### config.mk
export PLATFORM = ihp-sg13g2
export DESIGN_NAME = fifo_uart_tx
export DESIGN_NICKNAME = d
export VERILOG_FILES = /design/src/rtl/fifo_uart_tx.sv
export SDC_FILE = /design/constraint.sdc
export NUM_CORES = 1
export LEC_CHECK = 0
export BUFFER_PORTS_ARGS = -buffer_cell sg13g2_buf_1
export CORE_ASPECT_RATIO = 1.25
export CORE_MARGIN = 35
export CORE_UTILIZATION = 40
export CTS_CLUSTER_SIZE = 4
export DETAILED_ROUTE_END_ITERATION = 7
export PLACE_DENSITY_LB_ADDON = 0.12
export SYNTH_ARGS = -nofsm -noshare
export SYNTH_HDL_FRONTEND = slang
export SYNTH_SLANG_ARGS = --single-unit
### constraint.sdc
create_clock -name clk -period 1.05 [get_ports clk]
set_input_delay 0.0525 -clock clk [delete_from_list [all_inputs] [get_ports clk]]
set_output_delay 0.0525 -clock clk [all_outputs]
set_load 0.05 [all_outputs]
### src/rtl/fifo_uart_tx.sv
// Byte serializer draining an 8-bit synchronous FIFO into an asynchronous serial frame:
// start bit, 8 data bits LSB-first, optional parity, then 1 or 2 stop bits.
module fifo_uart_tx #(
    parameter int CLKS_PER_BIT = 16,
    parameter int PARITY_EN    = 0,
    parameter int PARITY_ODD   = 0,
    parameter int STOP_BITS    = 1
) (
    input  logic       clk,
    input  logic       reset,
    input  logic       enable,
    input  logic       fifo_empty,
    input  logic [7:0] fifo_data,
    output logic       fifo_r_en,
    output logic       tx,
    output logic       busy,
    output logic       byte_done
);

    localparam int TW = $clog2(CLKS_PER_BIT);
    localparam logic [TW-1:0] TIMER_LAST = TW'(CLKS_PER_BIT - 1);
    localparam logic [TW-1:0] TIMER_PRE  = TW'(CLKS_PER_BIT - 2);
    localparam logic [2:0]    STOP_LAST  = 3'(STOP_BITS - 1);
    localparam logic          PAR_INV    = (PARITY_ODD != 0);

    typedef enum logic [2:0] {
        S_IDLE   = 3'd0,
        S_READ   = 3'd1,
        S_WAIT   = 3'd2,
        S_START  = 3'd3,
        S_DATA   = 3'd4,
        S_PARITY = 3'd5,
        S_STOP   = 3'd6
    } state_t;

    state_t        r_state;
    logic [TW-1:0] r_timer;
    logic [2:0]    r_bit_idx;
    logic [7:0]    r_shift;
    logic          r_parity;
    logic          r_tx;
    logic          r_busy;
    logic          r_r_en;
    logic          r_byte_done;
    logic          w_timer_last;

    function automatic logic calc_parity(input logic [7:0] d, input logic odd);
        return (^d) ^ odd;
    endfunction

    assign w_timer_last = (r_timer == TIMER_LAST);

    assign tx        = r_tx;
    assign busy      = r_busy;
    assign fifo_r_en = r_r_en;
    assign byte_done = r_byte_done;

    // Frame sequencer; outputs are registered and set for the state being entered.
    always_ff @(posedge clk or posedge reset) begin
        if (reset) begin
            r_state     <= S_IDLE;
            r_timer     <= '0;
            r_bit_idx   <= 3'd0;
            r_shift     <= 8'h00;
            r_parity    <= 1'b0;
            r_tx        <= 1'b1;
            r_busy      <= 1'b0;
            r_r_en      <= 1'b0;
            r_byte_done <= 1'b0;
        end else begin
            case (r_state)
                S_IDLE: begin
                    r_tx        <= 1'b1;
                    r_byte_done <= 1'b0;
                    r_timer     <= '0;
                    if (enable && !fifo_empty) begin
                        r_state <= S_READ;
                        r_r_en  <= 1'b1;
                        r_busy  <= 1'b1;
                    end else begin
                        r_r_en  <= 1'b0;
                        r_busy  <= 1'b0;
                    end
                end
                S_READ: begin
                    r_r_en  <= 1'b0;
                    r_state <= S_WAIT;
                end
                S_WAIT: begin
                    // FIFO output is valid only during this cycle.
                    r_shift  <= fifo_data;
                    r_parity <= calc_parity(fifo_data, PAR_INV);
                    r_tx     <= 1'b0;
                    r_timer  <= '0;
                    r_state  <= S_START;
                end
                S_START: begin
                    if (w_timer_last) begin
                        r_timer   <= '0;
                        r_bit_idx <= 3'd0;
                        r_tx      <= r_shift[0];
                        r_state   <= S_DATA;
                    end else begin
                        r_timer <= r_timer + TW'(1'b1);
                    end
                end
                S_DATA: begin
                    if (w_timer_last) begin
                        r_timer <= '0;
                        r_shift <= {1'b0, r_shift[7:1]};
                        if (r_bit_idx == 3'd7) begin
                            r_bit_idx <= 3'd0;
                            if (PARITY_EN != 0) begin
                                r_tx    <= r_parity;
                                r_state <= S_PARITY;
                            end else begin
                                r_tx    <= 1'b1;
                                r_state <= S_STOP;
                            end
                        end else begin
                            r_bit_idx <= r_bit_idx + 3'd1;
                            r_tx      <= r_shift[1];
                        end
                    end else begin
                        r_timer <= r_timer + TW'(1'b1);
                    end
                end
                S_PARITY: begin
                    if (w_timer_last) begin
                        r_timer   <= '0;
                        r_bit_idx <= 3'd0;
                        r_tx      <= 1'b1;
                        r_state   <= S_STOP;
                    end else begin
                        r_timer <= r_timer + TW'(1'b1);
                    end
                end
                S_STOP: begin
                    // r_bit_idx counts stop bits here; byte_done is raised one cycle early so it lands on the last cycle.
                    if (w_timer_last) begin
                        r_timer <= '0;
                        if (r_bit_idx == STOP_LAST) begin
                            r_bit_idx   <= 3'd0;
                            r_busy      <= 1'b0;
                            r_byte_done <= 1'b0;
                            r_state     <= S_IDLE;
                        end else begin
                            r_bit_idx <= r_bit_idx + 3'd1;
                        end
                    end else begin
                        r_timer <= r_timer + TW'(1'b1);
                        if ((r_timer == TIMER_PRE) && (r_bit_idx == STOP_LAST)) begin
                            r_byte_done <= 1'b1;
                        end else begin
                            r_byte_done <= 1'b0;
                        end
                    end
                end
                default: begin
                    r_state     <= S_IDLE;
                    r_tx        <= 1'b1;
                    r_busy      <= 1'b0;
                    r_r_en      <= 1'b0;
                    r_byte_done <= 1'b0;
                end
            endcase
        end
    end

endmodule
### ihp-sg13g2_excerpts/config.mk
# Some lines of ihp-sg13g2/config.mk
# The design's config.mk overrides what is set with ?=.
export DONT_USE_CELLS += \
sg13g2_lgcp_1 \
sg13g2_sighold \
sg13g2_slgcp_1 \
sg13g2_dfrbp_2
export MIN_ROUTING_LAYER    ?= Metal2
export MAX_ROUTING_LAYER    ?= Metal5
### ihp-sg13g2_excerpts/tech.lef
# Some lines of ihp-sg13g2/lef/sg13g2_tech.lef
LAYER Metal2
  TYPE ROUTING ;
  DIRECTION VERTICAL ;
  PITCH 0.48 ;
  WIDTH 0.20 ;
END Metal2
LAYER Metal3
  TYPE ROUTING ;
  DIRECTION HORIZONTAL ;
  PITCH 0.42 ;
  WIDTH 0.20 ;
END Metal3
LAYER Metal4
  TYPE ROUTING ;
  DIRECTION VERTICAL ;
  PITCH 0.48 ;
  WIDTH 0.20 ;
END Metal4
LAYER Metal5
  TYPE ROUTING ;
  DIRECTION HORIZONTAL ;
  PITCH 0.42 ;
  WIDTH 0.20 ;
END Metal5
# Some lines of ihp-sg13g2/lef/sg13g2_stdcell.lef
SITE CoreSite
  CLASS CORE ;
  SIZE 0.48 BY 3.78 ;
END CoreSite
### ihp-sg13g2_excerpts/setRC.tcl
# Some lines of ihp-sg13g2/setRC.tcl
# kohm/um and pF/um, for estimates until the routed wires are extracted.
set_layer_rc -layer Metal2 -resistance 2.53519E-03 -capacitance 1.69121E-04
set_layer_rc -layer Metal3 -resistance 1.54329E-03 -capacitance 1.82832E-04
set_layer_rc -layer Metal4 -resistance 6.31424E-04 -capacitance 1.66454E-04
set_layer_rc -layer Metal5 -resistance 6.84051E-04 -capacitance 8.57431E-05
set_wire_rc -signal -resistance 2.07259E-03 -capacitance 1.73072E-04
set_wire_rc -clock -resistance 2.48603E-03 -capacitance 1.44812E-04
### ihp-sg13g2_excerpts/cells.lib
/* An excerpt, not the whole library; the values are those that the flow read. Cells: for some kinds
   of gate, the type with the most total area after synthesis (run 1). Some cells of the worst setup
   path after synthesis (run 1) are included. Some of that path's arcs have their delay table, in
   full. Other cells, attributes and tables are omitted. */
/* ihp-sg13g2/lib/sg13g2_stdcell_typ_1p20V_25C.lib */
library (sg13g2_stdcell_typ_1p20V_25C) {
  delay_model : table_lookup;
  capacitive_load_unit (1,pf);
  leakage_power_unit : "1pW";
  time_unit : "1ns";
  voltage_unit : "1V";
  nom_temperature : 25;
  nom_voltage : 1.2;
  operating_conditions (sg13g2_stdcell_typ_1p20V_25C) {
    process : 1;
    temperature : 25;
    voltage : 1.2;
  }
  lu_table_template (TIMING_DELAY_7x7ds1) {
    variable_1 : input_net_transition;
    variable_2 : total_output_net_capacitance;
  }
  cell (sg13g2_and4_1) {
    area : 14.5152;
    pin (X) {
      direction : "output";
      function : "(A*B*C*D)";
      timing () {
        related_pin : "A";
        timing_sense : positive_unate;
        timing_type : combinational;
        cell_rise (TIMING_DELAY_7x7ds1) {
          index_1 ("0.0186, 0.0966, 0.174, 0.3294, 0.6408, 1.263, 2.5074");
          index_2 ("0.001, 0.0234, 0.039, 0.0648, 0.108, 0.18, 0.3");
          values ( \
            "0.113783, 0.19665, 0.242218, 0.314731, 0.434768, 0.634549, 0.966897", \
            "0.14386, 0.227413, 0.2729, 0.345443, 0.465448, 0.665044, 0.997441", \
            "0.168425, 0.252895, 0.298685, 0.371451, 0.491633, 0.691146, 1.02355", \
            "0.205512, 0.291996, 0.338017, 0.410977, 0.531537, 0.730977, 1.06367", \
            "0.258575, 0.351427, 0.397371, 0.469836, 0.589715, 0.788515, 1.12142", \
            "0.332953, 0.439785, 0.486001, 0.559043, 0.678693, 0.87797, 1.20978", \
            "0.438103, 0.566954, 0.618976, 0.693217, 0.813993, 1.01386, 1.3455" \
          );
        }
      }
    }
    pin (A) {
      direction : "input";
      capacitance : 0.00236977;
      rise_capacitance : 0.0023564;
      fall_capacitance : 0.00238314;
    }
    pin (B) {
      direction : "input";
      capacitance : 0.00249579;
      rise_capacitance : 0.00253026;
      fall_capacitance : 0.00246131;
    }
    pin (C) {
      direction : "input";
      capacitance : 0.00249119;
      rise_capacitance : 0.00253497;
      fall_capacitance : 0.00244741;
    }
    pin (D) {
      direction : "input";
      capacitance : 0.00249915;
      rise_capacitance : 0.00255237;
      fall_capacitance : 0.00244592;
    }
  }
  cell (sg13g2_dfrbpq_1) {
    area : 48.9888;
    cell_leakage_power : 510.516;
    pin (Q) {
      direction : "output";
      function : "IQ";
      timing () {
        related_pin : "CLK";
        timing_sense : non_unate;
        timing_type : rising_edge;
        cell_rise (TIMING_DELAY_7x7ds1) {
          index_1 ("0.0186, 0.0966, 0.174, 0.3294, 0.6408, 1.263, 2.5074");
          index_2 ("0.001, 0.0234, 0.039, 0.0648, 0.108, 0.18, 0.3");
          values ( \
            "0.156312, 0.221556, 0.264872, 0.336742, 0.456284, 0.655461, 0.98727", \
            "0.193883, 0.259702, 0.303134, 0.374646, 0.494267, 0.693571, 1.02603", \
            "0.219552, 0.28525, 0.328671, 0.400172, 0.519756, 0.718981, 1.05283", \
            "0.258003, 0.323679, 0.367198, 0.438686, 0.558207, 0.75734, 1.0894", \
            "0.313349, 0.378983, 0.422406, 0.494019, 0.613563, 0.812697, 1.14462", \
            "0.389671, 0.455303, 0.498808, 0.570266, 0.689911, 0.889149, 1.22102", \
            "0.492522, 0.55849, 0.601935, 0.673454, 0.793027, 0.992345, 1.32417" \
          );
        }
      }
    }
    pin (CLK) {
      direction : "input";
      capacitance : 0.00276968;
      rise_capacitance : 0.00296935;
      fall_capacitance : 0.00253673;
    }
    pin (D) {
      direction : "input";
      capacitance : 0.00141962;
      rise_capacitance : 0.00140953;
      fall_capacitance : 0.00142972;
    }
    pin (RESET_B) {
      direction : "input";
      capacitance : 0.00508666;
      rise_capacitance : 0.00509659;
      fall_capacitance : 0.00507838;
    }
    ff (IQ,IQN) {
      clear : "RESET_B'";
      clocked_on : "CLK";
      next_state : "D";
    }
  }
  cell (sg13g2_mux2_1) {
    area : 18.144;
    cell_leakage_power : 246.339;
    pin (X) {
      direction : "output";
      function : "(!S*A0)+(S*A1)";
    }
    pin (A0) {
      direction : "input";
      capacitance : 0.00278055;
      rise_capacitance : 0.00282301;
      fall_capacitance : 0.00273808;
    }
    pin (A1) {
      direction : "input";
      capacitance : 0.00288461;
      rise_capacitance : 0.0029269;
      fall_capacitance : 0.00284232;
    }
    pin (S) {
      direction : "input";
      capacitance : 0.00505031;
      rise_capacitance : 0.00509659;
      fall_capacitance : 0.00500403;
    }
  }
  cell (sg13g2_nand3_1) {
    area : 9.072;
    pin (Y) {
      direction : "output";
      function : "!(A*B*C)";
      timing () {
        related_pin : "C";
        timing_sense : negative_unate;
        timing_type : combinational;
        cell_fall (TIMING_DELAY_7x7ds1) {
          index_1 ("0.0186, 0.0966, 0.174, 0.3294, 0.6408, 1.263, 2.5074");
          index_2 ("0.001, 0.0234, 0.039, 0.0648, 0.108, 0.18, 0.3");
          values ( \
            "0.0571511, 0.192513, 0.285443, 0.439264, 0.696317, 1.12471, 1.839", \
            "0.0828929, 0.223763, 0.317191, 0.471129, 0.728545, 1.15743, 1.87152", \
            "0.099889, 0.250183, 0.344842, 0.499122, 0.756678, 1.18554, 1.8998", \
            "0.123249, 0.295429, 0.395541, 0.55316, 0.811579, 1.24064, 1.95658", \
            "0.153729, 0.37037, 0.482429, 0.65214, 0.919915, 1.35218, 2.06685", \
            "0.191117, 0.4857, 0.621321, 0.817591, 1.11162, 1.56554, 2.29138", \
            "0.248953, 0.650458, 0.832689, 1.07665, 1.42319, 1.93123, 2.70611" \
          );
        }
      }
    }
    pin (A) {
      direction : "input";
      capacitance : 0.00287977;
      rise_capacitance : 0.00291574;
      fall_capacitance : 0.0028438;
    }
    pin (B) {
      direction : "input";
      capacitance : 0.00300949;
      rise_capacitance : 0.00311491;
      fall_capacitance : 0.00290407;
    }
    pin (C) {
      direction : "input";
      capacitance : 0.00297917;
      rise_capacitance : 0.00310025;
      fall_capacitance : 0.00285809;
    }
  }
  cell (sg13g2_o21ai_1) {
    area : 9.072;
    cell_leakage_power : 126.64;
    pin (Y) {
      direction : "output";
      function : "!((A1+A2)*B1)";
    }
    pin (A1) {
      direction : "input";
      capacitance : 0.00337155;
      rise_capacitance : 0.00346418;
      fall_capacitance : 0.00327892;
    }
    pin (A2) {
      direction : "input";
      capacitance : 0.0033406;
      rise_capacitance : 0.00352754;
      fall_capacitance : 0.00315366;
    }
    pin (B1) {
      direction : "input";
      capacitance : 0.00320963;
      rise_capacitance : 0.00329962;
      fall_capacitance : 0.00311964;
    }
  }
}
After elaboration in Yosys (flattened, before gate mapping)
Cells that the tools add are included.
{"block": "classes", "div_mod_pow": 0, "bitwise": 2, "magnitude_cmp": 0, "n_mux": 31, "add_sub_neg": 2, "shifts": 0, "eq_ne": 18, "mul": 0, "reduce_logical": 20}
{"op": "2-to-1 mux 3 bit", "n": 12}
{"op": "case mux 3 bit (7 select lines)", "n": 1}
{"op": "case mux 8 bit (2 select lines)", "n": 1}
{"op": "inequality test 2 bit (second input constant)", "n": 7}
{"op": "== test 3 bit (second input constant)", "n": 4}
{"op": "OR reduction 5 bit", "n": 2}
{"op": "2-to-1 mux 1 bit", "n": 9}
{"op": "case mux 3 bit (3 select lines)", "n": 1}
{"op": "== test 4 bit (second input constant)", "n": 2}
{"op": "2-to-1 mux 8 bit", "n": 1}
{"op": "case mux 4 bit (2 select lines)", "n": 1}
{"op": "AND reduction 4 bit", "n": 2}
{"op": "AND reduction 7 bit", "n": 1}
{"op": "== test 3 x 2 -> 1 bit (second input constant)", "n": 2}
{"op": "logical NOT 3 bit", "n": 2}
{"op": "OR reduction 2 bit", "n": 3}
{"op": "case mux 1 bit (5 select lines)", "n": 1}
{"op": "adder 4 x 1 -> 4 bit (second input constant)", "n": 1}
{"op": "2-to-1 mux 4 bit", "n": 1}
{"op": "case mux 1 bit (2 select lines)", "n": 2}
{"op": "AND reduction 2 bit", "n": 2}
{"op": "nonzero test 2 bit", "n": 2}
{"op": "OR reduction 4 bit", "n": 1}
{"op": "adder 3 x 1 -> 3 bit (second input constant)", "n": 1}
{"op": "9 further kinds", "n": 11}
{"block": "word_totals", "reg_bits": 22, "latch_bits": 0, "mem_bits_rw": 0, "in_bits": 12, "output_inout_bits": 4, "word_cells": 81, "rom_bits": 0, "memories": 0}

Longest topological paths before layout
Gate-level depths: netlist (run 1).
{"block": "logic_depth", "ltp_word": 5, "depth_mapped": 6, "mapped_depth_nobuf": 4}

Worst setup path after synthesis (run 1)
No wires, ideal clock.
{"block": "synth_timing", "path_kind": "flip-flop to flip-flop", "startpoint": "register r_timer[0]", "endpoint": "register r_shift[0]", "arrival_ns": 0.948, "setup_time_ns": 0.122, "period_less_slack_ns": 1.070, "path_buffers": 1, "t_required_ns": 0.928, "setup_slack_ns": -0.020, "stages_incl_launch_ff": 6, "cell_sequence": "dfrbpq_1 -> and4_1 -> buf_8 -> nand3_1 -> a21oi_2 -> mux2_1"}
{"block": "synth_via", "elab_chain_cells": 3}
{"item": "start: declaration", "line": "37", "rtl": "logic [TW-1:0] r_timer;"}
{"item": "start signal: assignment", "line": "104", "rtl": "r_timer <= r_timer + TW'(1'b1);"}
{"item": "start signal: assignment", "line": "125", "rtl": "r_timer <= r_timer + TW'(1'b1);"}
{"item": "start signal: assignment", "line": "135", "rtl": "r_timer <= r_timer + TW'(1'b1);"}
{"item": "== test 4 bit", "line": "51", "rtl": "assign w_timer_last = (r_timer == TIMER_LAST);"}
{"item": "inequality test 2 bit (no line)"}
{"item": "AND reduction 2 bit (no line)"}
{"item": "end signal: assignment", "line": "91", "rtl": "r_shift <= fifo_data;"}
{"item": "end signal: assignment", "line": "110", "rtl": "r_shift <= {1'b0, r_shift[7:1]};"}
{"item": "end: declaration", "line": "39", "rtl": "logic [7:0] r_shift;"}
Every way passes these cells.
A chain may end at the register's enable or synchronous reset.

Worst setup path in the final report (run 1)
{"block": "layout_timing", "startpoint": "register r_timer[0]", "endpoint": "register r_shift[5]"}
The elaborated chain is that of the path after synthesis.

Cells and area after synthesis (run 1), for the excerpt's cell types
{"cell_type": "dfrbpq_1", "n": 22, "total_area_um2": 1077.8}
{"cell_type": "mux2_1", "n": 14, "total_area_um2": 254.0}
{"cell_type": "o21ai_1", "n": 24, "total_area_um2": 217.7}
{"cell_type": "nand3_1", "n": 11, "total_area_um2": 99.8}
{"cell_type": "and4_1", "n": 1, "total_area_um2": 14.5}
{"cell_type": "other types (20)", "n": 83, "total_area_um2": 749.2}
{"cell_type": "total", "n": 155, "total_area_um2": 2413.0}

Slew, load and delay along the worst setup path after synthesis (run 1)
No wires, ideal clock.
{"block": "synth_path_start", "path_kind": "flip-flop to flip-flop", "launch_clk_at_ns": 0.0000}
{"cell_type": "dfrbpq_1", "arc": "CLK -> Q", "edge_in_out": "rise -> rise", "in_slew_ns": 0.0000, "fanout": 8, "output_load_pF": 0.0224, "arc_delay_ns": 0.2096}
{"cell_type": "and4_1", "arc": "A -> X", "edge_in_out": "rise -> rise", "in_slew_ns": 0.0994, "fanout": 1, "output_load_pF": 0.0087, "arc_delay_ns": 0.1735}
{"cell_type": "buf_8", "arc": "A -> X", "edge_in_out": "rise -> rise", "in_slew_ns": 0.0612, "fanout": 10, "output_load_pF": 0.0313, "arc_delay_ns": 0.0885}
{"cell_type": "nand3_1", "arc": "C -> Y", "edge_in_out": "rise -> fall", "in_slew_ns": 0.0308, "fanout": 1, "output_load_pF": 0.0060, "arc_delay_ns": 0.0915}
{"cell_type": "a21oi_2", "arc": "A2 -> Y", "edge_in_out": "fall -> rise", "in_slew_ns": 0.0775, "fanout": 8, "output_load_pF": 0.0392, "arc_delay_ns": 0.1877}
{"cell_type": "mux2_1", "arc": "S -> X", "edge_in_out": "rise -> fall", "in_slew_ns": 0.1876, "fanout": 1, "output_load_pF": 0.0014, "arc_delay_ns": 0.1972}
{"block": "synth_path_end", "arrival_ns": 0.9481, "t_required_ns": 0.9282, "setup_slack_ns": -0.0198}

==> reports/qor.yml, run 1 <==
pwr:
  power_mw: 1.54
  leakage_nw: 193
  p_per_area_nw_per_um2: 531
  peakVddDrop_mv: 13.5
global_routing:
  antenna_found_initial: 0
  gr-usage-all-layers_pct: 3.27
  overflow: 0
  grt_pass1_wl_um: 8110
  grt_max_degree: 9
  grt_pass1_vias: 1257
placement:
  dp_slack_ns: -0.00607
  place_hpwl_um: 4230
  portBuffers: 15
  gp_congestion: 0.465
drt:
  wl_per_cell_um: 25.1
  detailedRoute.firstPassIterationCount: 4
  wl_metal4_um: 120
  via_count: 1269
  wl_metal2_um: 3060
  drt_wl_total_um: 5200
  top_layer_used: "Metal4"
  via_per_inst: 6.13
  drt_iter0_markers: 46
  postRouteAntennaNets: 0
  route.detailed.drc: 0
  metal3_length_um: 2020
cells_and_area:
  insertedDiodeCount: 0
  fill_cells: 345
  final_nets: 218
  area_delta_synth_final_pct: 20.1
  drive_gt1_share_pct: 11.1
sta:
  slew_viol_final: 0
  fin_skew_ns: 0.00788
  drv_fanout: 0
  fin_ws_ns: 0.0581
  fin_crit_sh_pct: 94.5
  setup_tns_ns: 0
  slew_headroom_pct: 88.9
  worstMarginPinSlew_ns: 0.279
  setup_viol: 0
  hold_violations: 0
  max_freq_mhz: 1010
  min_period_ns: 0.992
hold_path:
  worstHoldPathType: "in2reg"
  holdPathStages: 3
critical_path:
  start_kind: "register"
  r2r_cells: 5
  required_ns: 1.12
  cp_max_fo: 8
  crit_arrival_ns: 1.07
  path_class: "reg2reg"
  end_kind: "register"
die:
  rows: 22
  start_util_pct: 42.0
  die_h_um: 157
  die_width_um: 139
  coreArea_um2: 5750
  n_tap_cell: 0
  io_pins: 16
  die_area_um2: 21900
clocking:
  clock-sinks: 22
  insertion_delay_ns: 0.20
  clk_pin_slew_ns: 0.04
  root_buffer: "buf_4"
  clk_path_buf_depth: 2
  cts_buffers: 5
  h-tree-depth: 2
  cts_tree: "built"
synthesis:
  yosys_warnings: 1
  synth_commonest_cells: "o21ai_1, dfrbpq_1, mux2_1"
  synth_most_common_cell: "o21ai_1"
  post_synth_num_cell_types: 25
  yosysTopAreaCellShare_pct: 44.7
  synth-seq-cells: 22
  yosys.area.top_type: "dfrbpq_1"
  avgSynthCellArea_um2: 15.6
  synthesis.area_um2: 2410
  syn-instance-count: 155
  synth.area.top_cells: "dfrbpq_1, mux2_1, o21ai_1, nand3_1, a221oi_1"
  synth_nets: 167
  synth-seq-area-share_pct: 44.7
  ys.flop_type: "dfrbpq_1"
run:
  cap_violations: 0
run_status:
  status: "completed"
-- power breakdown --
group          internal, mW  switching, mW
Combinational        0.0220         0.0246
Clock                 0.192          0.188
Sequential             1.11        0.00538
Total                  1.32          0.218
-- cell families (layout without fill, tap and decap cells) --
logic type	count (synthesis)	after routing	synth area share, %
AOI/OAI and AO/OA	40	40	16.8
buffers and inverters	23	75	7.14
DFF	22	22	44.7
muxes	14	14	10.5
and+or+nand+nor	56	56	20.9
-- worst max-delay path, stage by stage (launching register included) --
cell,delay [ns]
dfrbpq_2,0.19
and4_2,0.22
nand3_1,0.10
a21oi_2,0.11
buf_8,0.10
mux2_1,0.15
-- per-layer routing --
metal   track usage (%)  vias to the layer above
Metal1                -                      676
Metal2             8.83                      571
Metal3             4.67                       22
Metal4           0.0622                        0
Metal5                0                        -
-- worst paths after layout --
path | from | to | slack [ns]
hold reg to reg | r_shift[7]$_DFFE_PP0P_ | r_shift[7]$_DFFE_PP0P_ | 0.31
max in group asynchronous | reset | r_timer[2]$_DFFE_PP0P_ | 0.56
setup / recovery | r_timer[0]$_DFFE_PP0P_ | r_shift[5]$_DFFE_PP0P_ | 0.06
min in group asynchronous | reset | r_shift[2]$_DFFE_PP0P_ | 0.22
hold / removal | fifo_data[7] | r_shift[7]$_DFFE_PP0P_ | 0.04
setup reg to reg | r_timer[0]$_DFFE_PP0P_ | r_shift[5]$_DFFE_PP0P_ | 0.06
-- area by class of cell --
cell class / count / area (µm²) / share of cell area (%)
clock buffer: 6 / 79.8 / 2.76
clock inverter: 2 / 10.9 / 0.376
inverter: 11 / 63.5 / 2.19
multi-input combinational: 110 / 1160 / 40.2
sequential: 22 / 1080 / 37.3
timing repair buffer: 56 / 497 / 17.2
-- state kept, by name, indices dropped and copies added (netlist names) --
register / cells
r_state: 3
fifo_r_en: 1
busy: 1
r_timer: 4
r_shift: 8
byte_done: 1
r_bit_idx: 3
tx: 1
-- layout by cell type (no fill, tap or decap), types with 2 or more instances in the layout --
cell type,synthesis,layout
a21oi_1,6,6
a221oi_1,5,5
a22oi_1,3,3
and2_1,2,2
buf_1,8,45
buf_2,3,6
buf_4,0,7
buf_8,1,4
dfrbpq_1,22,20
dfrbpq_2,0,2
inv_1,9,11
inv_2,2,2
mux2_1,14,14
nand2_1,9,9
nand2b_1,5,5
nand3_1,11,11
nand4_1,5,5
nor2_1,8,8
nor2b_1,5,5
nor3_1,5,5
nor4_1,3,3
o21ai_1,24,24
-- repair_timing --
item	in CTS	in global routing
endpoints found under the setup margin	7	14
hold endpoints to repair	0	0
gates resized for setup	1	7
hold buffers	0	0
pin swaps	1	2
setup buffers	1	1
-- stage by stage --
stage,util [%],cell area [µm²],hold slack (ns),cells
2_1_floorplan,-,2410,0.162,155
3_3_place_gp,47.7,2740,0.235,197
3_5_place_dp,47.7,2740,0.239,197
4_1_cts,49.5,2850,0.0323,206
5_1_grt,50.4,2900,0.0430,207
6_report,50.4,2900,0.0400,207
Note: power is estimated with default switching activity, not from simulation.
==> inputs of run 2 (changes only) <==
--- a/config.mk
+++ b/config.mk
@@ -8,10 +8,12 @@
 export BUFFER_PORTS_ARGS = -buffer_cell sg13g2_buf_1
 export CORE_ASPECT_RATIO = 1.25
 export CORE_MARGIN = 35
-export CORE_UTILIZATION = 40
+export CORE_UTILIZATION = 50
 export CTS_CLUSTER_SIZE = 4
 export DETAILED_ROUTE_END_ITERATION = 7
+export GPL_TIMING_DRIVEN = 0
 export PLACE_DENSITY_LB_ADDON = 0.12
+export SETUP_SLACK_MARGIN = 0.3
 export SYNTH_ARGS = -nofsm -noshare
 export SYNTH_HDL_FRONTEND = slang
 export SYNTH_SLANG_ARGS = --single-unit
==> run 2 against run 1 <==
Against the previous run: the run now ends with negative setup slack unresolved; first-iteration DRC count is 96% higher; combinational power grew 2%; total power rose by 0.35%; critical endpoint is now r_bit_idx[2]$_DFFE_PP0P_; largest cell class unchanged.
==> reports/qor.yml, run 2 (synthesis results as in run 1) <==
run_status:
  status: "complete, but fails checks"
  violations: "negative setup slack"
die:
  die_h_um: 148  # -5.8%
  start_util_pct: 54.3  # +12 points
  die_area_um2: 19500  # -11%
  io_pins: 16  # unchanged
  die_width_um: 132  # -5.3%
  n_tap_cell: 0  # unchanged
  rows: 19  # -14%
  coreArea_um2: 4450  # -23%
cells_and_area:
  top_regs: "r_shift (8), r_timer (4)"
  top_register: "r_shift"
  final_cell_mix: "buf_1, o21ai_1, dfrbpq_1"
  utilization_pct: 75.0  # +25 points
  area_delta_synth_final_pct: 38.3
  fill_cells: 197  # -43%
  final_common_cell: "buf_1"
  insertedDiodeCount: 0  # unchanged
  largest_reg_flops: 8  # unchanged
  drive_gt1_share_pct: 24.5  # +13 points
  final_nets: 216  # -0.92%
critical_path:
  end_kind: "register"
  slowest_stage: "dfrbpq_2"
  cpPeakStageDelay_ns: 0.21  # about the same
  worstReg2RegStart: "r_timer[2]$_DFFE_PP0P_"
  crit_chain: "and4_1 > buf_8 > buf_16 > buf_8 > buf_8 > buf_16 > o21ai_1 > o21ai_1 > o21ai_1"
  crit_start: "r_timer[2]$_DFFE_PP0P_"
  regToRegSetupSlack_ns: -0.08  # -0.13 ns
  crit_arrival_ns: 1.20  # +0.13 ns
  rr_endpoint: "r_bit_idx[2]$_DFFE_PP0P_"
  required_ns: 1.13  # about the same
  cp_max_fo: 7  # -1
  start_kind: "register"
  path_class: "reg2reg"
  r2r_cells: 9  # +4
sta:
  rsz0062_at_grt: "yes"
  drv_fanout: 0  # unchanged
  slew_headroom_pct: 89.9  # +0.98 points
  fin_crit_sh_pct: 107  # +13 points
  hold_slack_ns: 0.0444  # +0.00447 ns
  fin_skew_ns: 0.00555  # -0.00233 ns
  max_freq_mhz: 888  # -12%
  slew_viol_final: 0  # unchanged
  fin_ws_ns: -0.0756  # -0.134 ns
  min_period_ns: 1.13  # +0.134 ns
  hold_violations: 0  # unchanged
  setup_viol: 12  # +12
  worstMarginPinSlew_ns: 0.254  # -0.0246 ns
clocking:
  h-tree-depth: 2  # unchanged
  insertion_delay_ns: 0.19  # about the same
  root_buffer: "buf_4"
  cts_tree: "built"
  clk_path_buf_depth: 2  # unchanged
  ctsHoldBuffers: 0  # unchanged
  clk_pin_slew_ns: 0.05  # about the same
  clock-sinks: 22  # unchanged
  cts_buffers: 5  # unchanged
pwr:
  peakVddDrop_mv: 4.66  # -65%
  leakage_nw: 99.4  # -48%
  p_per_area_nw_per_um2: 462  # -13%
  power_mw: 1.54  # +0.35%
global_routing:
  antenna_found_initial: 0  # unchanged
  grt_pass1_wl_um: 8680  # +7.1%
  grt_pass1_vias: 1330  # +5.8%
  overflow: 0  # unchanged
  gr-usage-all-layers_pct: 3.93  # +0.66 points
  grt_max_degree: 9  # unchanged
drt:
  postRouteAntennaNets: 0  # unchanged
  via_count: 1405  # +11%
  detailedRoute.firstPassIterationCount: 4  # unchanged
  route.detailed.drc: 0  # unchanged
  via_per_inst: 6.89  # +12%
  drt_iter0_markers: 90  # +96%
  wl_per_cell_um: 29.9  # +19%
  drt_wl_total_um: 6100  # +17%
placement:
  place_hpwl_um: 4110  # -3.1%
  gp_congestion: 0.466  # +0.19%
  portBuffers: 15  # unchanged
hold_path:
  worst_hold_path.endpoint: "r_shift[7]$_DFFE_PP0P_"
  worstHoldPathType: "in2reg"
  hold_start: "fifo_data[7]"
  holdPathStages: 3  # unchanged
run:
  cap_violations: 0  # unchanged
==> run 2: changes by cell type in the layout (fill, tap and decap cells not counted), sizes merged <==
cell	before	now
buf	62	59
==> run 2: what timing repair did <==
item | CTS | global route
setup buffers | 9 | 5
setup endpoints to repair | 22 | 22
pin swaps | 10 | 12
hold endpoints to repair | 0 | 0
gates resized for setup | 44 | 16
==> run 2: report_power, final <==
part | switching [mW] | internal, mW
logic | 0.0251 | 0.0226
registers | 0.00564 | 1.11
clock network | 0.197 | 0.181
total | 0.228 | 1.31
==> run 2: stage by stage <==
| stage | instances | cell area (µm²) | setup WS [ns] | setup TNS, ns |
|---|---|---|---|---|
| 2_1_floorplan | 155 | 2490 | 0.0120 | 0 |
| 3_5_place_dp | 183 | 2700 | -0.338 | -3.63 |
| 5_1_grt | 204 | 3340 | -0.124 | -1.20 |
| 4_1_cts | 199 | 3120 | -0.0472 | -0.360 |
| 3_3_place_gp | 170 | 2600 | -0.0836 | -0.577 |
| 6_report | 204 | 3340 | -0.0756 | -0.549 |
==> run 2: per-layer routing <==
layer / GRT usage, % / wire, µm
Metal3: 5.53 / 2190
Metal4: 0 / 295
Metal5: 0 / 3
Metal2: 10.7 / 3610
==> run 2: final cells by class <==
cell class,count,area (µm²),share of cell area (%)
flip-flops and latches,22,1090,32.6
clock inverters,2,10.9,0.326
repair buffers,42,631,18.9
multi-input cells,110,1220,36.5
plain buffers,12,250,7.50
clock buffers,5,72.6,2.18
inverters,11,63.5,1.90
==> run 2: how the worst max path moves through the flow <==
stage                                to  slack (ns)
2_1_floorplan    r_shift[0]$_DFFE_PP0P_        0.01
3_3_place_gp     r_shift[3]$_DFFE_PP0P_       -0.08
3_5_place_dp     r_shift[2]$_DFFE_PP0P_       -0.34
4_1_cts          r_shift[2]$_DFFE_PP0P_       -0.05
5_1_grt        r_bit_idx[2]$_DFFE_PP0P_       -0.12
6_report       r_bit_idx[2]$_DFFE_PP0P_       -0.08
==> run 2: worst max-delay path, delay by kind of cell, from the launching register on <==
family | cells | cell delay [ns]
flops | 1 | 0.21
compound gates | 3 | 0.28
simple gates | 1 | 0.18
buf+inv | 5 | 0.34
==> inputs of run 3 (changes only) <==
--- a/config.mk
+++ b/config.mk
@@ -14,6 +14,7 @@
 export GPL_TIMING_DRIVEN = 0
 export PLACE_DENSITY_LB_ADDON = 0.12
 export SETUP_SLACK_MARGIN = 0.3
+export SKIP_CTS_REPAIR_TIMING = 1
 export SYNTH_ARGS = -nofsm -noshare
 export SYNTH_HDL_FRONTEND = slang
 export SYNTH_SLANG_ARGS = --single-unit
==> run 3 against run 2 <==
Against the previous run: the flow still finishes with violations (negative setup slack); worst setup slack worse by 0.021 ns; cell count is 0.49% higher; total power is 0.25% lower; flip-flop and latch count stayed put; non-clock buffer count is 1 higher; critical endpoint is now r_shift[2]$_DFFE_PP0P_; largest power group unchanged.
==> reports/qor.yml, run 3 (synthesis results as in run 1) <==
drt:
  route.detailed.drc: 0  # unchanged
  via_per_inst: 6.83  # -0.84%
  via_count: 1400  # -0.36%
  wl_metal2_um: 3390  # -6.0%
  metal3_length_um: 2190  # about the same
  postRouteAntennaNets: 0  # unchanged
  wl_metal4_um: 484  # +64%
  drt_wl_total_um: 6060  # -0.59%
  wl_per_cell_um: 29.6  # -1.1%
  detailedRoute.firstPassIterationCount: 4  # unchanged
  drt_iter0_markers: 93  # +3.3%
critical_path:
  required_ns: 1.12  # about the same
  cp_max_fo: 8  # +1
  crit_chain: "and4_1 > buf_8 > buf_16 > nand3_1 > a21oi_2 > buf_8 > mux2_1"
  path_buf_inv: 3  # -2
  path_class: "reg2reg"
  cpMostUsedCell: "buf_8"
  end_kind: "register"
  slowest_stage: "dfrbpq_2"
  path_delay_family: "simple AND/OR/NAND/NOR gates"
  start_kind: "register"
  crit_arrival_ns: 1.22  # +0.02 ns
  cpPeakStageDelay_ns: 0.21  # about the same
pwr:
  pwr-share-seq_pct: 72.6  # +0.2 points
  p_int_mw: 1.32  # about the same
  combPwrFrac_pct: 3.1  # about the same
  peakVddDrop_mv: 3.64  # -22%
  leakage_nw: 101  # +1.7%
  p_per_area_nw_per_um2: 468  # +1.2%
  netSwitchingFraction_pct: 14.5  # -0.22 points
  p_switching_mw: 0.224  # -1.7%
  p_clk_share_pct: 24.3  # -0.2 points
global_routing:
  grt_pass1_vias: 1261  # -5.2%
  overflow: 0  # unchanged
  grt_max_degree: 9  # unchanged
  antenna_found_initial: 0  # unchanged
  grt_pass1_wl_um: 8060  # -7.2%
  gr-usage-all-layers_pct: 3.63  # -0.29 points
cells_and_area:
  drive_gt1_share_pct: 23.9  # -0.61 points
  final_cell_mix: "buf_1, o21ai_1, dfrbpq_1"
  top_regs: "r_shift (8), r_timer (4)"
  fin_area_um2: 3290  # -1.5%
  final_nets: 217  # +0.46%
  fin_cells: 205  # +0.49%
  insertedDiodeCount: 0  # unchanged
  utilization_pct: 73.9  # -1.1 points
  area_delta_synth_final_pct: 36.2
  final_common_cell: "buf_1"
  top_register: "r_shift"
  largest_reg_flops: 8  # unchanged
sta:
  hold_violations: 0  # unchanged
  min_period_ns: 1.15  # +0.0206 ns
  setup_tns_ns: -0.620  # -0.0714 ns
  fin_crit_sh_pct: 109  # +2.0 points
  rsz0062_at_grt: "yes"
  slew_headroom_pct: 89.9  # about the same
  setup_viol: 8  # -4
  drv_fanout: 0  # unchanged
  worstMarginPinSlew_ns: 0.255  # +0.000566 ns
  fin_ws_ns: -0.0961  # -0.0206 ns
  slew_viol_final: 0  # unchanged
  max_freq_mhz: 873  # -1.8%
  fin_skew_ns: 0.00561  # +0.0000573 ns
die:
  die_width_um: 132  # unchanged
  rows: 19  # unchanged
  coreArea_um2: 4450  # unchanged
  io_pins: 16  # unchanged
  n_tap_cell: 0  # unchanged
  die_area_um2: 19500  # unchanged
  die_h_um: 148  # unchanged
  start_util_pct: 54.3  # unchanged
placement:
  gp_congestion: 0.466  # unchanged
  place_hpwl_um: 4110  # unchanged
  placed_area_um2: 2700  # unchanged
  dp_slack_ns: -0.338  # unchanged
  portBuffers: 15  # unchanged
  place_inst: 183  # unchanged
clocking:
  clock-sinks: 22  # unchanged
  root_buffer: "buf_4"
  clk_pin_slew_ns: 0.05  # about the same
  cts_buffers: 5  # unchanged
  insertion_delay_ns: 0.19  # about the same
  cts_tree: "built"
  clk_path_buf_depth: 2  # unchanged
  h-tree-depth: 2  # unchanged
run_status:
  violations: "negative setup slack"
  status: "complete, but fails checks"
hold_path:
  worstHoldPathType: "in2reg"
run:
  cap_violations: 0  # unchanged
==> run 3: area by class of cell <==
| type | count | area, µm² |
|---|---|---|
| timing repair buffer | 43 | 572 |
| sequential | 22 | 1090 |
| multi-input combinational | 110 | 1240 |
| clock inverter | 2 | 10.9 |
| buffer | 12 | 236 |
| inverter | 11 | 63.5 |
| clock buffer | 5 | 72.6 |
| fill | 194 | 1160 |
==> run 3: path summary, 6_finish.rpt <==
check / start / slack (ns) / endpoint / depth (start not counted)
setup / recovery: r_timer[0]$_DFFE_PP0P_ / -0.1 / r_shift[2]$_DFFE_PP0P_ / 7
hold / removal: fifo_data[7] / 0.04 / r_shift[7]$_DFFE_PP0P_ / 3
setup reg to reg: r_timer[0]$_DFFE_PP0P_ / -0.1 / r_shift[2]$_DFFE_PP0P_ / 7
hold reg to reg: fifo_r_en$_DFFE_PP0N_ / 0.32 / fifo_r_en$_DFFE_PP0N_ / 2
max in group asynchronous: reset / 0.56 / r_shift[1]$_DFFE_PP0P_ / 4
min in group asynchronous: reset / 0.18 / tx$_DFFE_PP1P_ / 3
==> run 3: metrics by stage <==
step	hold slack, ns	total power [mW]
detailed placement	0.245	1.17
finish	0.0443	1.54
CTS	0.0397	1.54
floorplan	0.160	1.15
global route	0.0600	1.58
global placement	0.230	1.17
==> run 3: worst register-to-register path, stage by stage, from the launching register on <==
cell	delay, ns
dfrbpq_2	0.21
and4_1	0.19
buf_8	0.09
buf_16	0.07
nand3_1	0.10
a21oi_2	0.11
buf_8	0.10
mux2_1	0.16
==> run 3: power by group through the flow <==
stage | clock network (mW) | logic, mW | registers, mW
after floorplan | 0 | 0.0285 | 1.12
after global placement | 0 | 0.0428 | 1.12
after detailed placement | 0 | 0.0485 | 1.12
after CTS | 0.381 | 0.0489 | 1.11
after global routing | 0.411 | 0.0526 | 1.12
final | 0.374 | 0.0482 | 1.12
==> run 3: per-layer routing <==
metal | up-vias | track usage, % | part of all wire (%)
Metal3 | 87 | 5.10 | 36
Metal5 | - | 0 | 0
Metal4 | 0 | 0.0917 | 8.0
Metal1 | 674 | - | -
Metal2 | 639 | 9.88 | 56
